### src/rtl/instr_loader.sv
// -----------------------------------------------------------------------------
// instr_loader
//
// Program-load stage in front of the non-pipelined MIPS core. It accepts a
// stream of instruction words over a valid/ready handshake and writes them to
// consecutive instruction-memory addresses, keeping the core in reset for the
// whole load. After the last write it holds reset for RESET_HOLD more cycles
// and then releases the core.
//
// Optional feature (compile-time macro INSTR_LOADER_VERIFY_EN):
//   After the last write, every loaded address is read back through the
//   core's combinational read port. The XOR of the read-back words must
//   match the XOR of the loaded words, or the loader enters ERROR. Without
//   the macro, read_instr_in is unused and LOAD goes straight to HOLD.
//
// Ports:
//   clock_in           system clock, rising edge
//   reset_in           asynchronous active-low reset
//   start_in           one-cycle pulse that begins a load
//   base_address_in    first write address, sampled on start
//   word_valid_in      source presents a word
//   word_in            instruction word
//   last_in            marks word_in as the final word
//   word_ready_out     loader accepts a word this cycle (combinational)
//   instrWrite_out     instruction-memory write enable
//   instr_address_out  instruction-memory address
//   instr_out          instruction-memory write data
//   read_instr_in      instruction-memory read data (verify only)
//   cpu_reset_out      1 holds the core in reset
//   busy_out           load or verify in progress
//   done_out           core released and running
//   error_out          overflow or verify mismatch
//   word_count_out     words written in the current/last load
// -----------------------------------------------------------------------------
module instr_loader #(
  parameter int ADDR_WIDTH  = 32,
  parameter int DATA_WIDTH  = 32,
  parameter int DEPTH_WORDS = 256,
  parameter int ADDR_STEP   = 4,
  parameter int RESET_HOLD  = 4,
  localparam int CNT_W      = $clog2(DEPTH_WORDS + 1)
) (
  input  logic                  clock_in,
  input  logic                  reset_in,
  input  logic                  start_in,
  input  logic [ADDR_WIDTH-1:0] base_address_in,
  input  logic                  word_valid_in,
  input  logic [DATA_WIDTH-1:0] word_in,
  input  logic                  last_in,
  output logic                  word_ready_out,
  output logic                  instrWrite_out,
  output logic [ADDR_WIDTH-1:0] instr_address_out,
  output logic [DATA_WIDTH-1:0] instr_out,
  input  logic [DATA_WIDTH-1:0] read_instr_in,
  output logic                  cpu_reset_out,
  output logic                  busy_out,
  output logic                  done_out,
  output logic                  error_out,
  output logic [CNT_W-1:0]      word_count_out
);

  localparam int HOLD_W = (RESET_HOLD > 1) ? $clog2(RESET_HOLD) : 1;
  localparam logic [HOLD_W-1:0]     HOLD_INIT = HOLD_W'((RESET_HOLD > 0) ? RESET_HOLD - 1 : 0);
  localparam logic [ADDR_WIDTH-1:0] STEP      = ADDR_WIDTH'(ADDR_STEP);
  localparam logic [CNT_W-1:0]      CNT_FULL  = CNT_W'(DEPTH_WORDS);

`ifdef INSTR_LOADER_VERIFY_EN
  typedef enum logic [2:0] {
    S_IDLE, S_LOAD, S_HOLD, S_RUN, S_ERROR, S_VERIFY
  } state_t;
`else
  typedef enum logic [2:0] {
    S_IDLE, S_LOAD, S_HOLD, S_RUN, S_ERROR
  } state_t;
`endif

  state_t                state;
  logic [ADDR_WIDTH-1:0] next_addr;   // address the next accepted word goes to
  logic [ADDR_WIDTH-1:0] base_addr;   // base captured on start
  logic [DATA_WIDTH-1:0] checksum;    // XOR of all words written this load
  logic [HOLD_W-1:0]     hold_cnt;
  logic                  handshake;

  assign word_ready_out = (state == S_LOAD);
  assign handshake      = word_valid_in & word_ready_out;

`ifdef INSTR_LOADER_VERIFY_EN
  logic [ADDR_WIDTH-1:0] ver_addr;    // next address to read back
  logic [CNT_W-1:0]      ver_left;    // read-back addresses still to issue
  logic                  ver_rd;      // read_instr_in belongs to an issued address
  logic [DATA_WIDTH-1:0] ver_sum;
  logic [DATA_WIDTH-1:0] ver_acc;

  // The read port is combinational, so the word for the address issued on the
  // previous edge is present on read_instr_in now.
  assign ver_acc = ver_sum ^ (ver_rd ? read_instr_in : '0);
`else
  logic unused_read_instr;
  assign unused_read_instr = ^read_instr_in;
`endif

  always_ff @(posedge clock_in or negedge reset_in) begin
    if (!reset_in) begin
      state             <= S_IDLE;
      cpu_reset_out     <= 1'b1;
      instrWrite_out    <= 1'b0;
      instr_address_out <= '0;
      instr_out         <= '0;
      busy_out          <= 1'b0;
      done_out          <= 1'b0;
      error_out         <= 1'b0;
      word_count_out    <= '0;
      next_addr         <= '0;
      base_addr         <= '0;
      checksum          <= '0;
      hold_cnt          <= '0;
`ifdef INSTR_LOADER_VERIFY_EN
      ver_addr          <= '0;
      ver_left          <= '0;
      ver_rd            <= 1'b0;
      ver_sum           <= '0;
`endif
    end else begin
      // Write strobe is a single-cycle pulse following each accepted word.
      instrWrite_out <= 1'b0;

      case (state)
        S_IDLE, S_RUN, S_ERROR: begin
          if (start_in) begin
            state          <= S_LOAD;
            next_addr      <= base_address_in;
            base_addr      <= base_address_in;
            word_count_out <= '0;
            checksum       <= '0;
            cpu_reset_out  <= 1'b1;
            busy_out       <= 1'b1;
            done_out       <= 1'b0;
            error_out      <= 1'b0;
          end
        end

        S_LOAD: begin
          if (handshake) begin
            if (word_count_out == CNT_FULL) begin
              // One word past the capacity: drop it and stop.
              state     <= S_ERROR;
              error_out <= 1'b1;
              busy_out  <= 1'b0;
            end else begin
              instrWrite_out    <= 1'b1;
              instr_address_out <= next_addr;
              instr_out         <= word_in;
              next_addr         <= next_addr + STEP;
              word_count_out    <= word_count_out + CNT_W'(1);
              checksum          <= checksum ^ word_in;
              if (last_in) begin
`ifdef INSTR_LOADER_VERIFY_EN
                state    <= S_VERIFY;
                ver_addr <= base_addr;
                ver_left <= word_count_out + CNT_W'(1);
                ver_rd   <= 1'b0;
                ver_sum  <= '0;
`else
                state    <= S_HOLD;
                hold_cnt <= HOLD_INIT;
`endif
              end
            end
          end
        end

`ifdef INSTR_LOADER_VERIFY_EN
        S_VERIFY: begin
          if (ver_left != '0) begin
            instr_address_out <= ver_addr;
            ver_addr          <= ver_addr + STEP;
            ver_left          <= ver_left - CNT_W'(1);
            ver_rd            <= 1'b1;
            ver_sum           <= ver_acc;
          end else if (ver_acc == checksum) begin
            state    <= S_HOLD;
            hold_cnt <= HOLD_INIT;
          end else begin
            state     <= S_ERROR;
            error_out <= 1'b1;
            busy_out  <= 1'b0;
          end
        end
`endif

        S_HOLD: begin
          // Release lands RESET_HOLD edges after the edge that entered HOLD.
          if (hold_cnt == '0) begin
            state         <= S_RUN;
            cpu_reset_out <= 1'b0;
            done_out      <= 1'b1;
            busy_out      <= 1'b0;
          end else begin
            hold_cnt <= hold_cnt - HOLD_W'(1);
          end
        end

        default: state <= S_IDLE;
      endcase
    end
  end

endmodule
### config.mk
export PLATFORM = asap7
export DESIGN_NAME = instr_loader
export DESIGN_NICKNAME = d
export VERILOG_FILES = /design/src/rtl/instr_loader.sv
export SDC_FILE = /design/constraint.sdc
export NUM_CORES = 1
export LEC_CHECK = 0
export BUFFER_PORTS_ARGS = -buffer_cell BUFx2_ASAP7_75t_R
export CAP_MARGIN = 10
export CORE_ASPECT_RATIO = 1.5
export CORE_MARGIN = 0.75
export CORE_UTILIZATION = 40
export CORNER = BC
export DETAILED_ROUTE_END_ITERATION = 7
export HOLD_SLACK_MARGIN = 3.0
export PLACE_DENSITY = 0.7
export SETUP_SLACK_MARGIN = 20.0
export SLEW_MARGIN = 20
export SYNTH_ARGS = -nofsm -noshare
export SYNTH_HDL_FRONTEND = slang
export SYNTH_SLANG_ARGS = --single-unit
export TNS_END_PERCENT = 1
### constraint.sdc
# times in ps, capacitances in fF
create_clock -name clock_in -period 290 [get_ports clock_in]
set_input_delay 43.5 -clock clock_in [delete_from_list [all_inputs] [get_ports clock_in]]
set_output_delay 43.5 -clock clock_in [all_outputs]
set_load 2 [all_outputs]
### asap7_excerpts/config.mk
# Excerpt of asap7/config.mk
# A value set with ?= is a default, which the design's own settings replace.
export DONT_USE_CELLS          = *x1p*_ASAP7* *xp*_ASAP7*
export DONT_USE_CELLS          += SDF* ICG*
export IO_PLACER_H             ?= M4
export IO_PLACER_V             ?= M5
export PLACE_DENSITY ?= 0.60
export MIN_ROUTING_LAYER       ?= M2
export MIN_CLK_ROUTING_LAYER   ?= M4
export MAX_ROUTING_LAYER       ?= M7
### asap7_excerpts/tech.lef
# Excerpt of asap7/lef/asap7_tech_1x_201209.lef
LAYER M1
  TYPE ROUTING ;
  DIRECTION VERTICAL ;
  PITCH 0.036 ;
  WIDTH 0.018 ;
END M1
LAYER M2
  TYPE ROUTING ;
  DIRECTION HORIZONTAL ;
  WIDTH 0.018 ;
  PITCH 0.045 0.036 ;
END M2
LAYER M3
  TYPE ROUTING ;
  DIRECTION VERTICAL ;
  PITCH 0.036 ;
  WIDTH 0.018 ;
END M3
LAYER M4
  TYPE ROUTING ;
  DIRECTION HORIZONTAL ;
  PITCH 0.048 ;
  WIDTH 0.024 ;
END M4
LAYER M5
  TYPE ROUTING ;
  DIRECTION VERTICAL ;
  PITCH 0.048 ;
  WIDTH 0.024 ;
END M5
LAYER M6
  TYPE ROUTING ;
  DIRECTION HORIZONTAL ;
  PITCH 0.064 ;
  WIDTH 0.032 ;
END M6
LAYER M7
  TYPE ROUTING ;
  DIRECTION VERTICAL ;
  PITCH 0.064 ;
  WIDTH 0.032 ;
  TYPE ROUTING ;
  DIRECTION VERTICAL ;
END M7
# Excerpt of asap7/lef/asap7sc7p5t_28_R_1x_220121a.lef
SITE asap7sc7p5t
  CLASS CORE ;
  SIZE 0.054 BY 0.270 ;
END asap7sc7p5t
### asap7_excerpts/setRC.tcl
# Excerpt of asap7/setRC.tcl
# Resistance in kohm and capacitance in fF, per um of wire. Final timing uses extracted values instead.
set_layer_rc -layer M2 -resistance 4.62311E-02 -capacitance 1.84542E-01
set_layer_rc -layer M3 -resistance 3.63251E-02 -capacitance 1.53955E-01
set_layer_rc -layer M4 -resistance 2.03083E-02 -capacitance 1.89434E-01
set_layer_rc -layer M5 -resistance 1.93005E-02 -capacitance 1.71593E-01
set_layer_rc -layer M6 -resistance 1.18619E-02 -capacitance 1.76146E-01
set_layer_rc -layer M7 -resistance 1.25311E-02 -capacitance 1.47030E-01
set_wire_rc -signal -resistance 3.23151E-02 -capacitance 1.73323E-01
set_wire_rc -clock -resistance 5.13971E-02 -capacitance 1.44549E-01
### asap7_excerpts/cells.lib
/* An excerpt, not the whole library; the values are those that the flow read. Cells: for some kinds
   of gate, the type with the most instances after synthesis of the first run. Some cells of the
   worst setup path after synthesis of the first run are included. Some of that path's arcs have
   their delay table, with only the index points near the path's slews and loads. Of an arc's
   conditions, only those that set its delay on the path are kept. All files have the units and
   conditions of the first. Other cells, attributes and tables are omitted. */
/* asap7/lib/NLDM/asap7sc7p5t_AO_RVT_FF_nldm_211120.lib.gz */
library (asap7sc7p5t_AO_RVT_FF_nldm_211120) {
  delay_model : table_lookup;
  capacitive_load_unit (1,ff);
  leakage_power_unit : "1pW";
  time_unit : "1ps";
  voltage_unit : "1V";
  input_threshold_pct_fall : 50;
  input_threshold_pct_rise : 50;
  nom_temperature : 0;
  nom_voltage : 0.77;
  output_threshold_pct_fall : 50;
  output_threshold_pct_rise : 50;
  slew_lower_threshold_pct_fall : 10;
  slew_lower_threshold_pct_rise : 10;
  slew_upper_threshold_pct_fall : 90;
  slew_upper_threshold_pct_rise : 90;
  operating_conditions (PVT_0P77V_0C) {
    process : 1;
    temperature : 0;
    voltage : 0.77;
  }
  cell (AO21x1_ASAP7_75t_R) {
    area : 0.08748;
    leakage_power () {
      value : 82.0151;
    }
    pin (Y) {
      direction : output;
      function : "(A1 * A2) + (B)";
      max_capacitance : 46.08;
    }
    pin (A1) {
      direction : input;
      capacitance : 0.620008;
    }
    pin (A2) {
      direction : input;
      capacitance : 0.634173;
    }
    pin (B) {
      direction : input;
      capacitance : 0.634463;
    }
  }
}
/* asap7/lib/NLDM/asap7sc7p5t_INVBUF_RVT_FF_nldm_220122.lib.gz */
library (asap7sc7p5t_INVBUF_RVT_FF_nldm_211120) {
  lu_table_template (delay_template_7x7_x1) {
    variable_1 : input_net_transition;
    variable_2 : total_output_net_capacitance;
  }
  cell (BUFx6f_ASAP7_75t_R) {
    area : 0.1458;
    pin (Y) {
      direction : output;
      function : "A";
      max_capacitance : 184.32;
      timing () {
        related_pin : "A";
        timing_sense : positive_unate;
        timing_type : combinational;
        cell_fall (delay_template_7x7_x1) {
          index_1 ("10, 20");
          index_2 ("2.88, 5.76, 11.52");
          values ( \
            "13.3651, 14.9841, 17.745", \
            "16.4406, 18.0847, 20.795" \
          );
        }
      }
    }
    pin (A) {
      direction : input;
      capacitance : 1.33316;
    }
  }
  cell (INVx1_ASAP7_75t_R) {
    area : 0.04374;
    leakage_power () {
      value : 32.6162;
    }
    pin (Y) {
      direction : output;
      function : "!A";
      max_capacitance : 46.08;
    }
    pin (A) {
      direction : input;
      capacitance : 0.683716;
    }
  }
}
/* asap7/lib/NLDM/asap7sc7p5t_OA_RVT_FF_nldm_211120.lib.gz */
library (asap7sc7p5t_OA_RVT_FF_nldm_211120) {
  lu_table_template (delay_template_7x7_x1) {
    variable_1 : input_net_transition;
    variable_2 : total_output_net_capacitance;
  }
  cell (OA21x2_ASAP7_75t_R) {
    area : 0.10206;
    pin (Y) {
      direction : output;
      function : "(A1 * B) + (A2 * B)";
      max_capacitance : 92.16;
      timing () {
        related_pin : "A1";
        timing_sense : positive_unate;
        timing_type : combinational;
        cell_fall (delay_template_7x7_x1) {
          index_1 ("10, 20");
          index_2 ("1.44, 2.88, 5.76");
          values ( \
            "18.0556, 20.5361, 24.6566", \
            "20.2547, 22.7275, 26.8179" \
          );
        }
      }
    }
    pin (A1) {
      direction : input;
      capacitance : 0.618357;
    }
    pin (A2) {
      direction : input;
      capacitance : 0.64849;
    }
    pin (B) {
      direction : input;
      capacitance : 0.636321;
    }
  }
  cell (OAI22x1_ASAP7_75t_R) {
    area : 0.1458;
    pin (Y) {
      direction : output;
      function : "(!A1 * !A2) + (!B1 * !B2)";
      max_capacitance : 46.08;
      timing () {
        related_pin : "B1";
        timing_sense : negative_unate;
        timing_type : combinational;
        when : "(A1 * A2 * !B2)";
        cell_rise (delay_template_7x7_x1) {
          index_1 ("5, 10");
          index_2 ("0.72, 1.44, 2.88");
          values ( \
            "9.0792, 10.9483, 14.6566", \
            "10.254, 12.1332, 15.8606" \
          );
        }
      }
    }
    pin (A1) {
      direction : input;
      capacitance : 1.19764;
    }
    pin (A2) {
      direction : input;
      capacitance : 1.33519;
    }
    pin (B1) {
      direction : input;
      capacitance : 1.10439;
    }
    pin (B2) {
      direction : input;
      capacitance : 1.24926;
    }
  }
}
/* asap7/lib/NLDM/asap7sc7p5t_SIMPLE_RVT_FF_nldm_211120.lib.gz */
library (asap7sc7p5t_SIMPLE_RVT_FF_nldm_250407) {
  lu_table_template (delay_template_7x7) {
    variable_1 : input_net_transition;
    variable_2 : total_output_net_capacitance;
  }
  cell (OR3x1_ASAP7_75t_R) {
    area : 0.08748;
    pin (Y) {
      direction : output;
      function : "(A) + (B) + (C)";
      max_capacitance : 46.08;
      timing () {
        related_pin : "B";
        timing_sense : positive_unate;
        timing_type : combinational;
        cell_fall (delay_template_7x7) {
          index_1 ("10, 20, 40");
          index_2 ("0.72, 1.44, 2.88");
          values ( \
            "20.2748, 22.8326, 27.0857", \
            "22.4748, 25.0305, 29.2927", \
            "25.9875, 28.6273, 33.0291" \
          );
        }
      }
    }
    pin (A) {
      direction : input;
      capacitance : 0.653695;
    }
    pin (B) {
      direction : input;
      capacitance : 0.613187;
    }
    pin (C) {
      direction : input;
      capacitance : 0.646268;
    }
  }
  cell (OR5x2_ASAP7_75t_R) {
    area : 0.13122;
    pin (Y) {
      direction : output;
      function : "(A) + (B) + (C) + (D) + (E)";
      max_capacitance : 92.16;
      timing () {
        related_pin : "B";
        timing_sense : positive_unate;
        timing_type : combinational;
        cell_fall (delay_template_7x7) {
          index_1 ("20, 40, 80");
          index_2 ("1.44, 2.88, 5.76");
          values ( \
            "37.9068, 41.4864, 47.2114", \
            "42.3156, 45.8926, 51.5983", \
            "49.7377, 53.3756, 59.2293" \
          );
        }
      }
    }
    pin (A) {
      direction : input;
      capacitance : 0.567263;
    }
    pin (B) {
      direction : input;
      capacitance : 0.522543;
    }
    pin (C) {
      direction : input;
      capacitance : 0.520554;
    }
    pin (D) {
      direction : input;
      capacitance : 0.52043;
    }
    pin (E) {
      direction : input;
      capacitance : 0.562403;
    }
  }
}
/* asap7/lib/NLDM/asap7sc7p5t_SEQ_RVT_FF_nldm_220123.lib */
library (asap7sc7p5t_SEQ_RVT_FF_nldm_220123) {
  lu_table_template (delay_template_7x7) {
    variable_1 : input_net_transition;
    variable_2 : total_output_net_capacitance;
  }
  cell (DFFASRHQNx1_ASAP7_75t_R) {
    area : 0.37908;
    leakage_power () {
      value : 190.671;
    }
    pin (QN) {
      direction : output;
      function : "IQN";
      max_capacitance : 46.08;
      timing () {
        related_pin : "CLK";
        timing_sense : non_unate;
        timing_type : rising_edge;
        cell_fall (delay_template_7x7) {
          index_1 ("5, 10");
          index_2 ("2.88, 5.76");
          values ( \
            "46.7566, 56.3899", \
            "48.2945, 57.9249" \
          );
        }
      }
    }
    pin (CLK) {
      direction : input;
      capacitance : 0.503152;
    }
    pin (D) {
      direction : input;
      capacitance : 0.623429;
    }
    pin (RESETN) {
      direction : input;
      capacitance : 0.802909;
    }
    pin (SETN) {
      direction : input;
      capacitance : 1.16446;
    }
    ff (IQN,IQNN) {
      clear : "!SETN";
      clocked_on : "CLK";
      next_state : "!D";
      preset : "!RESETN";
    }
  }
}
### Use of the excerpt's cells after synthesis of the first run

Cells by type:

| library cell | number | area (um^2) |
|---|---|---|
| DFFASRHQNx1 | 115 | 43.594 |
| INVx1 | 105 | 4.593 |
| AO21x1 | 66 | 5.774 |
| OA21x2 | 54 | 5.511 |
| OR3x1 | 20 | 1.750 |
| OAI22x1 | 6 | 0.875 |
| BUFx6f | 2 | 0.292 |
| OR5x2 | 1 | 0.131 |
| other types (25) | 236 | 23.547 |
| total | 605 | 86.066 |

### Worst setup path after synthesis of the first run, arc by arc

Ideal clock, no wire load.

| launch | value |
|---|---|
| kind | register to register |
| clock arrival at the launching flip-flop | 0.0 ps |

Arcs:

| library cell | arc | edge in and out | input slew (ps) | fanout | load capacitance (fF) | arc delay (ps) |
|---|---|---|---|---|---|---|
| DFFASRHQNx1 | CLK->QN | rise->fall | 0.0 | 6 | 4.11 | 49.3 |
| OR5x2 | B->Y | fall->fall | 32.7 | 6 | 3.82 | 46.1 |
| OR3x1 | B->Y | fall->fall | 20.5 | 1 | 1.33 | 24.7 |
| BUFx6f | A->Y | fall->fall | 12.2 | 10 | 7.07 | 16.3 |
| OR3x2 | A->Y | fall->fall | 9.5 | 5 | 3.89 | 28.4 |
| BUFx6f | A->Y | fall->fall | 16.4 | 10 | 6.78 | 17.5 |
| OR4x1 | D->Y | fall->fall | 9.4 | 2 | 1.71 | 29.9 |
| OA21x2 | A1->Y | fall->fall | 15.5 | 1 | 1.10 | 18.7 |
| OAI22x1 | B1->Y | fall->rise | 7.4 | 1 | 0.62 | 9.4 |

| at the end point | value |
|---|---|
| arrival | 240.4 ps |
| data required time | 274.4 ps |
| setup slack | 34.0 ps |

==> results of run 1 <==
-- sequential cells by signal, indices dropped and copies added (netlist names) --
name and flops:
done_out 1, instrWrite_out 1, hold_cnt 2, state 3, instr_out 32, word_count_out 9, cpu_reset_out 1, instr_address_out 32
busy_out 1, error_out 1, next_addr 32
-- critical path, stage by stage, from the launching register on --
cell         delay (ps)
DFFASRHQNx1          54
OR5x2                50
OR3x1                29
OR3x2                40
OR3x4                38
NAND2x1               8
OA222x2              26
-- repair_timing --
item                                   CTS  global route
setup buffers                            2             1
pin swaps                                0             1
endpoints found under the hold margin   27            13
setup endpoints to repair                1             1
gates resized for setup                  2             4
hold buffers                            17            13
-- cell type report --
type | count | area share, %
sequential | 115 | 38.7
timing repair buffer | 203 | 13.7
clock buffer | 24 | 3.94
multi-input combinational | 350 | 31.2
inverter | 105 | 4.12
tie | 115 | 4.46
clock inverter | 7 | 0.504
tap | 132 | 3.41
-- power groups by stage --
stage	sequential [mW]	clock, mW	combinational [mW]
after floorplan	1.18	0	1.35
after global placement	1.21	0	1.70
after detailed placement	1.21	0	1.71
after CTS	1.19	0.699	1.73
after global routing	1.21	0.724	1.83
final	1.19	0.690	1.74
-- metal layers --
layer	vias to the layer above	part of all wire, %
M2	3646	36
M4	88	7.9
M3	322	52
M1	2497	-
M5	0	3.5
M7	-	0
M6	0	0
-- cells by family after synthesis --
group | count (synthesis) | share of synthesized area (%)
AOI/OAI and AO/OA | 186 | 23.0
xor gates and xnor gates | 2 | 0.373
buffers and inverters | 139 | 8.40
DFF | 115 | 50.7
other | 1 | 0.0508
and+or+nand+nor | 162 | 17.6
-- final timing paths --
path	from	to	slack, ps	cells past startpoint
min	word_in[22]	instr_out[22]	7	3
max reg2reg	next_addr[3]	next_addr[24]	26	6
min in group asynchronous	reset_in	next_addr[26]	11	2
max	next_addr[3]	next_addr[24]	26	6
max in group asynchronous	reset_in	instr_out[7]	195	3
min reg2reg	cpu_reset_out	cpu_reset_out	40	1
-- cell usage in the layout (no fill, tap or decap), types with 11 or more instances in the layout --
cell | netlist | routed
TIEHIx1 | 1 | 115
OAI21x1 | 14 | 14
DFFASRHQNx1 | 115 | 115
BUFx3 | 1 | 25
AND2x2 | 45 | 45
NAND2x1 | 47 | 47
AOI22x1 | 12 | 12
OR3x1 | 20 | 19
BUFx10 | 0 | 17
INVx1 | 105 | 103
OR4x1 | 11 | 11
AO21x1 | 66 | 66
OA21x2 | 54 | 54
AOI21x1 | 16 | 16
AND3x1 | 11 | 11
BUFx2 | 31 | 177
==> flow_summary.json, run 1 <==
{
  "synthTopCellsByCount": "DFFASRHQNx1 (115), INVx1 (105), AO21x1 (66)",
  "synth.distinct_cells": 33,
  "fillers": 1199,
  "avgSynthCellArea_um2": 0.142,
  "ys_seq_area_share_pct": 50.7,
  "grt_overflow": 0,
  "drt-initial-drc-count": 191,
  "placed_cells": 987,
  "pre_cts_ws_ps": 22.9,
  "synthArstFlopShare_pct": 100,
  "tightest_slew_ps": 144,
  "ios": 180,
  "worstSkewPairLatency_ps": 62,
  "first_pass_iters": 4,
  "report.final.slew_viol_count": 0,
  "setup.worst_path.end_class": "flip-flop",
  "vias": 6553,
  "dieArea_um2": 262,
  "hpwl_um": 1370,
  "synth-seq-cells": 115,
  "die_y_um": 19.5,
  "synth-main-ff-cell": "DFFASRHQNx1",
  "synth_area_leaders": "DFFASRHQNx1 (51%), AO21x1 (6.7%), OA21x2 (6.4%), INVx1 (5.3%), NAND2x1 (4.8%)",
  "rsz0062_at_grt": "no",
  "use_m3_pct": 19.1,
  "status": "complete, no violations",
  "clkPwrFrac_pct": 19.0,
  "comb_power_share_pct": 48.0,
  "routed_wl_um": 1890,
  "crit_fanout": 14,
  "peakVddDrop_mv": 6.54,
  "die_w_um": 13.5,
  "antenna_left": 0,
  "fin_setup_tns_ps": 0,
  "dr_wl_m3_um": 988,
  "fin_skew_ps": 3.48,
  "stdcell_area_um2": 113,
  "fin_crit_ps": 264,
  "drive_gt1_share_pct": 39.2,
  "placed_area_um2": 105,
  "grt_pass1_vias": 6298,
  "cp.arrival_ps": 310,
  "wirelength_m2_um": 683,
  "route.detailed.drc": 0,
  "switching_share_pct": 38.1,
  "final_util_pct": 53.0,
  "switchingPower_mw": 1.38,
  "routedWlPerCell_um": 1.80,
  "viasPerCell": 6.24,
  "hold_ws_ps": 6.76,
  "cts_num_sinks": 115,
  "hold_viol": 0,
  "fin_crit_sh_pct": 91.2,
  "grt_pass1_wl_um": 3060,
  "synth_area_um2": 86.1,
  "clkTransAtPathRegs_ps": 11,
  "maxSlewHeadroom_pct": 54.9,
  "timing.fmax_mhz": 3780,
  "grt_util_m4_pct": 2.82,
  "yosys_warnings": 1,
  "area_growth_pct": 31.1,
  "grt_usage_pct": 9.16,
  "maxCapViolations": 0,
  "top_usage_layer": "M2",
  "n_antenna_cell": 0,
  "core_um2": 213,
  "grt_use_m2_pct": 19.7,
  "crit_type": "flip-flop to flip-flop",
  "p_int_mw": 2.24,
  "initial_core_util_pct": 40.5,
  "synthCells": 605,
  "clock_path_buffers": 2,
  "p_leak_nw": 55.0,
  "total_power_mw": 3.62,
  "seqCellArea_um2": 43.6,
  "numPortBuffers": 147,
  "setup_viol": 0,
  "synth_top_area_share_pct": 50.7,
  "cts_root_buf": "BUFx4",
  "fin_nets": 1008,
  "cts_buffers": 17,
  "p_per_area_nw_per_um2": 32100,
  "grt_max_degree": 51,
  "wl_m4_um": 149,
  "synth.most_common_cell": "DFFASRHQNx1",
  "cp-start-kind": "flip-flop",
  "cts_tree": "done",
  "rows": 66,
  "multiInputGateArea_um2": 35.2,
  "power_frac_seq_pct": 32.9,
  "synth_top_area_cell": "DFFASRHQNx1",
  "cts_htree_levels": 4,
  "critPathRequiredTime_ps": 336,
  "gp_congestion": 0.536,
  "setup_ws_ps": 25.6,
  "final_cells": 1051,
  "worstHoldPathType": "input pin to flip-flop"
}
(Power assumes the default switching activity.)
==> inputs of run 2 (changes only) <==
- clock period: 290 -> 270 ps (I/O delays scaled with it)
==> run 2 against run 1 <==
Via count grew 2.6%. Combinational power increased by 13%. Die area stayed put. Core utilization is 1.6 points higher. First-iteration DRC count fell by 0.52%. Worst setup slack worse by 8.8 ps. Maximum frequency is 4.4% higher. Register-to-register slack got worse by 9 ps. Wire length decreased by 0.48%. Critical path depth is the same. Non-clock buffer count increased by 39. Flip-flop and latch count is the same. Highest routed layer unchanged.
==> flow_summary.json, run 2 (same netlist as run 1, synthesis figures left out) <==
{
  "viasPerCell": 6.18,
  "peakVddDrop_mv": 7.94,
  "slowest_delay_ps": 54,
  "cts_buffers": 17,
  "fin_crit_ps": 253,
  "cts_root_buf": "BUFx4",
  "cp-startpoint": "next_addr[2]",
  "rsz0062_at_grt": "yes",
  "clock_path_buffers": 2,
  "final_cell_mix": "BUFx2 (201), DFFASRHQNx1 (115), TIEHIx1 (115), INVx1 (103), AO21x1 (65)",
  "gp_congestion": 0.546,
  "final_cells": 1087,
  "fin_crit_sh_pct": 93.8,
  "initial_core_util_pct": 40.5,
  "routedWlPerCell_um": 1.73,
  "die_y_um": 19.5,
  "reg.largest.list": "instr_address_out x32, instr_out x32, next_addr x32",
  "setup.worst_path.end_class": "flip-flop",
  "grt_overflow": 0,
  "report.final.slew_viol_count": 0,
  "crit_fanout": 7,
  "cp_cell_sequence": "OR5x2 > OR3x1 > OR3x2 > OR3x4 > NAND2x1 > OA222x2",
  "maxSlewHeadroom_pct": 62.5,
  "hpwl_um": 1320,
  "dieArea_um2": 262,
  "r2r_slack_ps": 17,
  "antenna_left": 0,
  "cts_tree": "done",
  "routed_wl_um": 1880,
  "vias": 6723,
  "p_leak_nw": 58.2,
  "ios": 180,
  "route.detailed.drc": 0,
  "grt_pass1_wl_um": 2970,
  "p_per_area_nw_per_um2": 34200,
  "worstSkewPairLatency_ps": 61,
  "cp-start-kind": "flip-flop",
  "worstHoldPathType": "input pin to flip-flop",
  "hold_viol": 0,
  "fin_skew_ps": 3.41,
  "rows": 66,
  "grt_max_degree": 50,
  "placed_cells": 995,
  "tightest_slew_ps": 120,
  "drive_gt1_share_pct": 41.5,
  "core_um2": 213,
  "clkTransAtPathRegs_ps": 10,
  "rr_startpoint": "next_addr[2]",
  "grt_pass1_vias": 6338,
  "setup_viol": 0,
  "crit_type": "flip-flop to flip-flop",
  "area_growth_pct": 35.0,
  "cp.arrival_ps": 299,
  "layout_commonest_cell": "BUFx2",
  "numPortBuffers": 147,
  "fin_setup_tns_ps": 0,
  "grt_usage_pct": 8.84,
  "fin_nets": 1048,
  "timing.fmax_mhz": 3950,
  "critPathRequiredTime_ps": 316,
  "cts_num_sinks": 115,
  "cts_htree_levels": 4,
  "drt-initial-drc-count": 190,
  "die_w_um": 13.5,
  "crit_path_top_delay_cell": "DFFASRHQNx1",
  "first_pass_iters": 4,
  "status": "complete, no violations",
  "maxCapViolations": 0,
  "hp-start": "base_address_in[25]",
  "n_antenna_cell": 0
}
run 2: changes by cell type in the layout (fill, tap and decap cells not counted), sizes merged:
| cell | before | now |
|---|---|---|
| INV | 112 | 107 |
| BUF | 227 | 267 |
| OR3 | 28 | 29 |
run 2: timing repair:
action                                 CTS  global route
setup endpoints to repair               20            43
hold buffers                            48             7
gates resized for setup                  3             4
endpoints found under the hold margin   80             7
gates cloned                             0             1
pin swaps                                0             5
setup buffers                            4             5
run 2: layout make-up:
type / instances / area [µm²]
Sequential cell: 115 / 43.6
Tie cell: 115 / 5.03
Clock inverter: 2 / 0.160
Multi-Input combinational cell: 351 / 35.3
Tap cell: 132 / 3.85
Fill cell: 1140 / 96.5
Timing Repair Buffer: 242 / 18.7
Inverter: 105 / 4.64
Clock buffer: 25 / 4.96
run 2: path summary, 6_finish.rpt:
check | end | cells past startpoint
max in group asynchronous | instr_out[21] | 3
min in group asynchronous | instr_address_out[10] | 2
worst min register to register | instr_address_out[2] | 1
worst max-delay path | next_addr[24] | 6
worst max register to register | next_addr[24] | 6
worst min-delay path | next_addr[25] | 4
run 2: critical path: cells and delay by family, from the launching register on:
kind / cells / cell delay, ps
compound gates: 1 / 26
flops: 1 / 54
simple gates: 5 / 156
run 2: metrics by stage:
stage / hold WS [ps] / power [mW] / util [%] / worst slack [ps] / cell area [µm²]
2_1_floorplan: 14.7 / 2.72 / - / 15.1 / 91.1
3_3_place_gp: 39.6 / 3.16 / 49.8 / 13.7 / 106
3_5_place_dp: 40.0 / 3.17 / 49.8 / 10.4 / 106
4_1_cts: 3.03 / 3.98 / 54.1 / 13.0 / 115
5_1_grt: 3.12 / 4.12 / 54.6 / 10.8 / 116
6_report: 5.92 / 3.97 / 54.6 / 16.8 / 116
run 2: power by group:
group	internal, mW	switching [mW]	leakage (nW)
clock	0.515	0.255	4.81
sequential	1.07	0.176	13.4
combinational	0.921	1.04	40.0
run 2: layer usage:
layer | routed length, µm | global-route usage (%)
M2 | 661 | 18.4
M3 | 990 | 18.7
M4 | 160 | 2.77
M5 | 67 | 3.41
M6 | 0 | 0
M7 | 0 | 0
==> inputs of run 3 (changes only) <==
- CORE_ASPECT_RATIO: 1.5 -> 0.8
==> run 3 against run 2 <==
Non-clock buffer count rose by 9. Critical endpoint is now instr_out[14]. Sequential share of layout area rose by 0.14 points. Total power fell by 0.73%. Worst setup slack improved by 3.7 ps. Critical path type unchanged. Hold slack got worse by 0.10 ps. Die area fell by 0.24%.
==> flow_summary.json, run 3 (same netlist as run 1, synthesis figures left out) <==
{
  "area_growth_pct": 34.5,
  "setup_viol": 0,
  "rsz0062_at_grt": "yes",
  "fillers": 1189,
  "reg.largest.list": "instr_address_out x32, instr_out x32, next_addr x32",
  "status": "complete, no violations",
  "first_pass_iters": 6,
  "rows": 48,
  "fin_skew_ps": 8.27,
  "cts_num_sinks": 115,
  "route.detailed.drc": 0,
  "worstSkewPairLatency_ps": 65,
  "cts_tree": "done",
  "ios": 180,
  "cp-start-kind": "flip-flop",
  "drive_gt1_share_pct": 42.4,
  "core_um2": 212,
  "stdcell_area_um2": 116,
  "critPathRequiredTime_ps": 316,
  "crit_type": "flip-flop to flip-flop",
  "grt_overflow": 0,
  "viasPerCell": 6.49,
  "vias": 6908,
  "worstHoldPathType": "input pin to flip-flop",
  "clock_path_buffers": 2,
  "hpwl_um": 1320,
  "timing.fmax_mhz": 4010,
  "initial_core_util_pct": 40.6,
  "grt_usage_pct": 9.12,
  "routed_wl_um": 1960,
  "tightest_slew_ps": 141,
  "report.final.slew_viol_count": 0,
  "cts_htree_levels": 4,
  "grt_max_degree": 58,
  "placed_area_um2": 105,
  "maxSlewHeadroom_pct": 55.8,
  "grt_pass1_vias": 6243,
  "antenna_left": 0,
  "peakVddDrop_mv": 11.0,
  "routedWlPerCell_um": 1.84,
  "fin_nets": 1057,
  "die_w_um": 17.9,
  "cts_buffers": 17,
  "p_per_area_nw_per_um2": 34100,
  "numPortBuffers": 147,
  "die_y_um": 14.6,
  "cts_root_buf": "BUFx4",
  "layout_commonest_cell": "BUFx2",
  "gp_congestion": 0.554,
  "fin_setup_tns_ps": 0,
  "n_antenna_cell": 0,
  "drt-initial-drc-count": 250,
  "hold_viol": 0,
  "final_util_pct": 54.6,
  "grt_pass1_wl_um": 3050,
  "maxCapViolations": 0,
  "fin_crit_ps": 249,
  "dieArea_um2": 262,
  "setup.worst_path.end_class": "flip-flop",
  "p_leak_nw": 58.3,
  "final_cell_mix": "BUFx2 (208), DFFASRHQNx1 (115), TIEHIx1 (115), INVx1 (101), AO21x1 (65)",
  "fin_crit_sh_pct": 92.4,
  "cp.arrival_ps": 295,
  "hold_ws_ps": 5.82,
  "clkTransAtPathRegs_ps": 12,
  "crit_fanout": 37
}
[run 3: layout make-up]
type | instances | area (µm²) | area share [%]
clock buffers | 18 | 3.60 | 3.11
clock inverters | 14 | 1.24 | 1.07
inverters | 105 | 4.65 | 4.02
multi-input cells | 351 | 35.3 | 30.5
flip-flops and latches | 115 | 43.6 | 37.7
well taps | 96 | 2.80 | 2.42
tie cells | 115 | 5.03 | 4.35
repair buffers | 251 | 19.6 | 16.9
[run 3: stage by stage]
step	power [mW]	setup WS, ps	cells
floorplan	2.72	15.1	719
global placement	3.14	18.1	956
detailed placement	3.16	16.9	956
CTS	3.92	16.0	1048
global route	4.09	14.3	1065
finish	3.94	20.5	1065
[run 3: worst paths after layout]
check,startpoint,to,slack (ps),cells after the start
hold / removal,base_address_in[17],next_addr[17],6,4
min in group asynchronous,reset_in,instr_address_out[21],12,2
setup reg to reg,state[1],instr_out[14],21,9
hold reg to reg,instr_address_out[2],instr_address_out[2],39,1
setup / recovery,state[1],instr_out[14],21,9
max in group asynchronous,reset_in,instr_out[29],180,3
[run 3: routing by layer]
| metal | wire [µm] | GRT usage (%) | share of wire (%) |
|---|---|---|---|
| M5 | 86 | 2.78 | 4.4 |
| M4 | 182 | 3.04 | 9.3 |
| M2 | 785 | 22.3 | 40 |
| M6 | 0 | 0 | 0 |
| M3 | 903 | 16.8 | 46 |
| M7 | 0 | 0 | 0 |
[run 3: where the power goes]
group / internal, mW / total, mW / leakage [nW] / switching [mW]
clock: 0.408 / 0.720 / 4.37 / 0.312
sequential: 1.06 / 1.24 / 13.4 / 0.173
combinational: 0.934 / 1.99 / 40.5 / 1.05
[run 3: critical path, stage by stage (launching register included)]
cell	delay, ps
DFFASRHQNx1	46
BUFx3	20
AND2x2	15
AO21x1	18
AOI21x1	19
OR3x1	28
INVx2	12
BUFx6f	19
AND2x2	24
AO21x1	12
[run 3: what timing repair did]
action | CTS | global route
setup buffers | 6 | 6
gates cloned | 0 | 2
resized for setup | 3 | 8
pin swaps | 3 | 5
hold buffers | 54 | 9
setup endpoints to repair | 7 | 46
hold endpoints to repair | 55 | 9
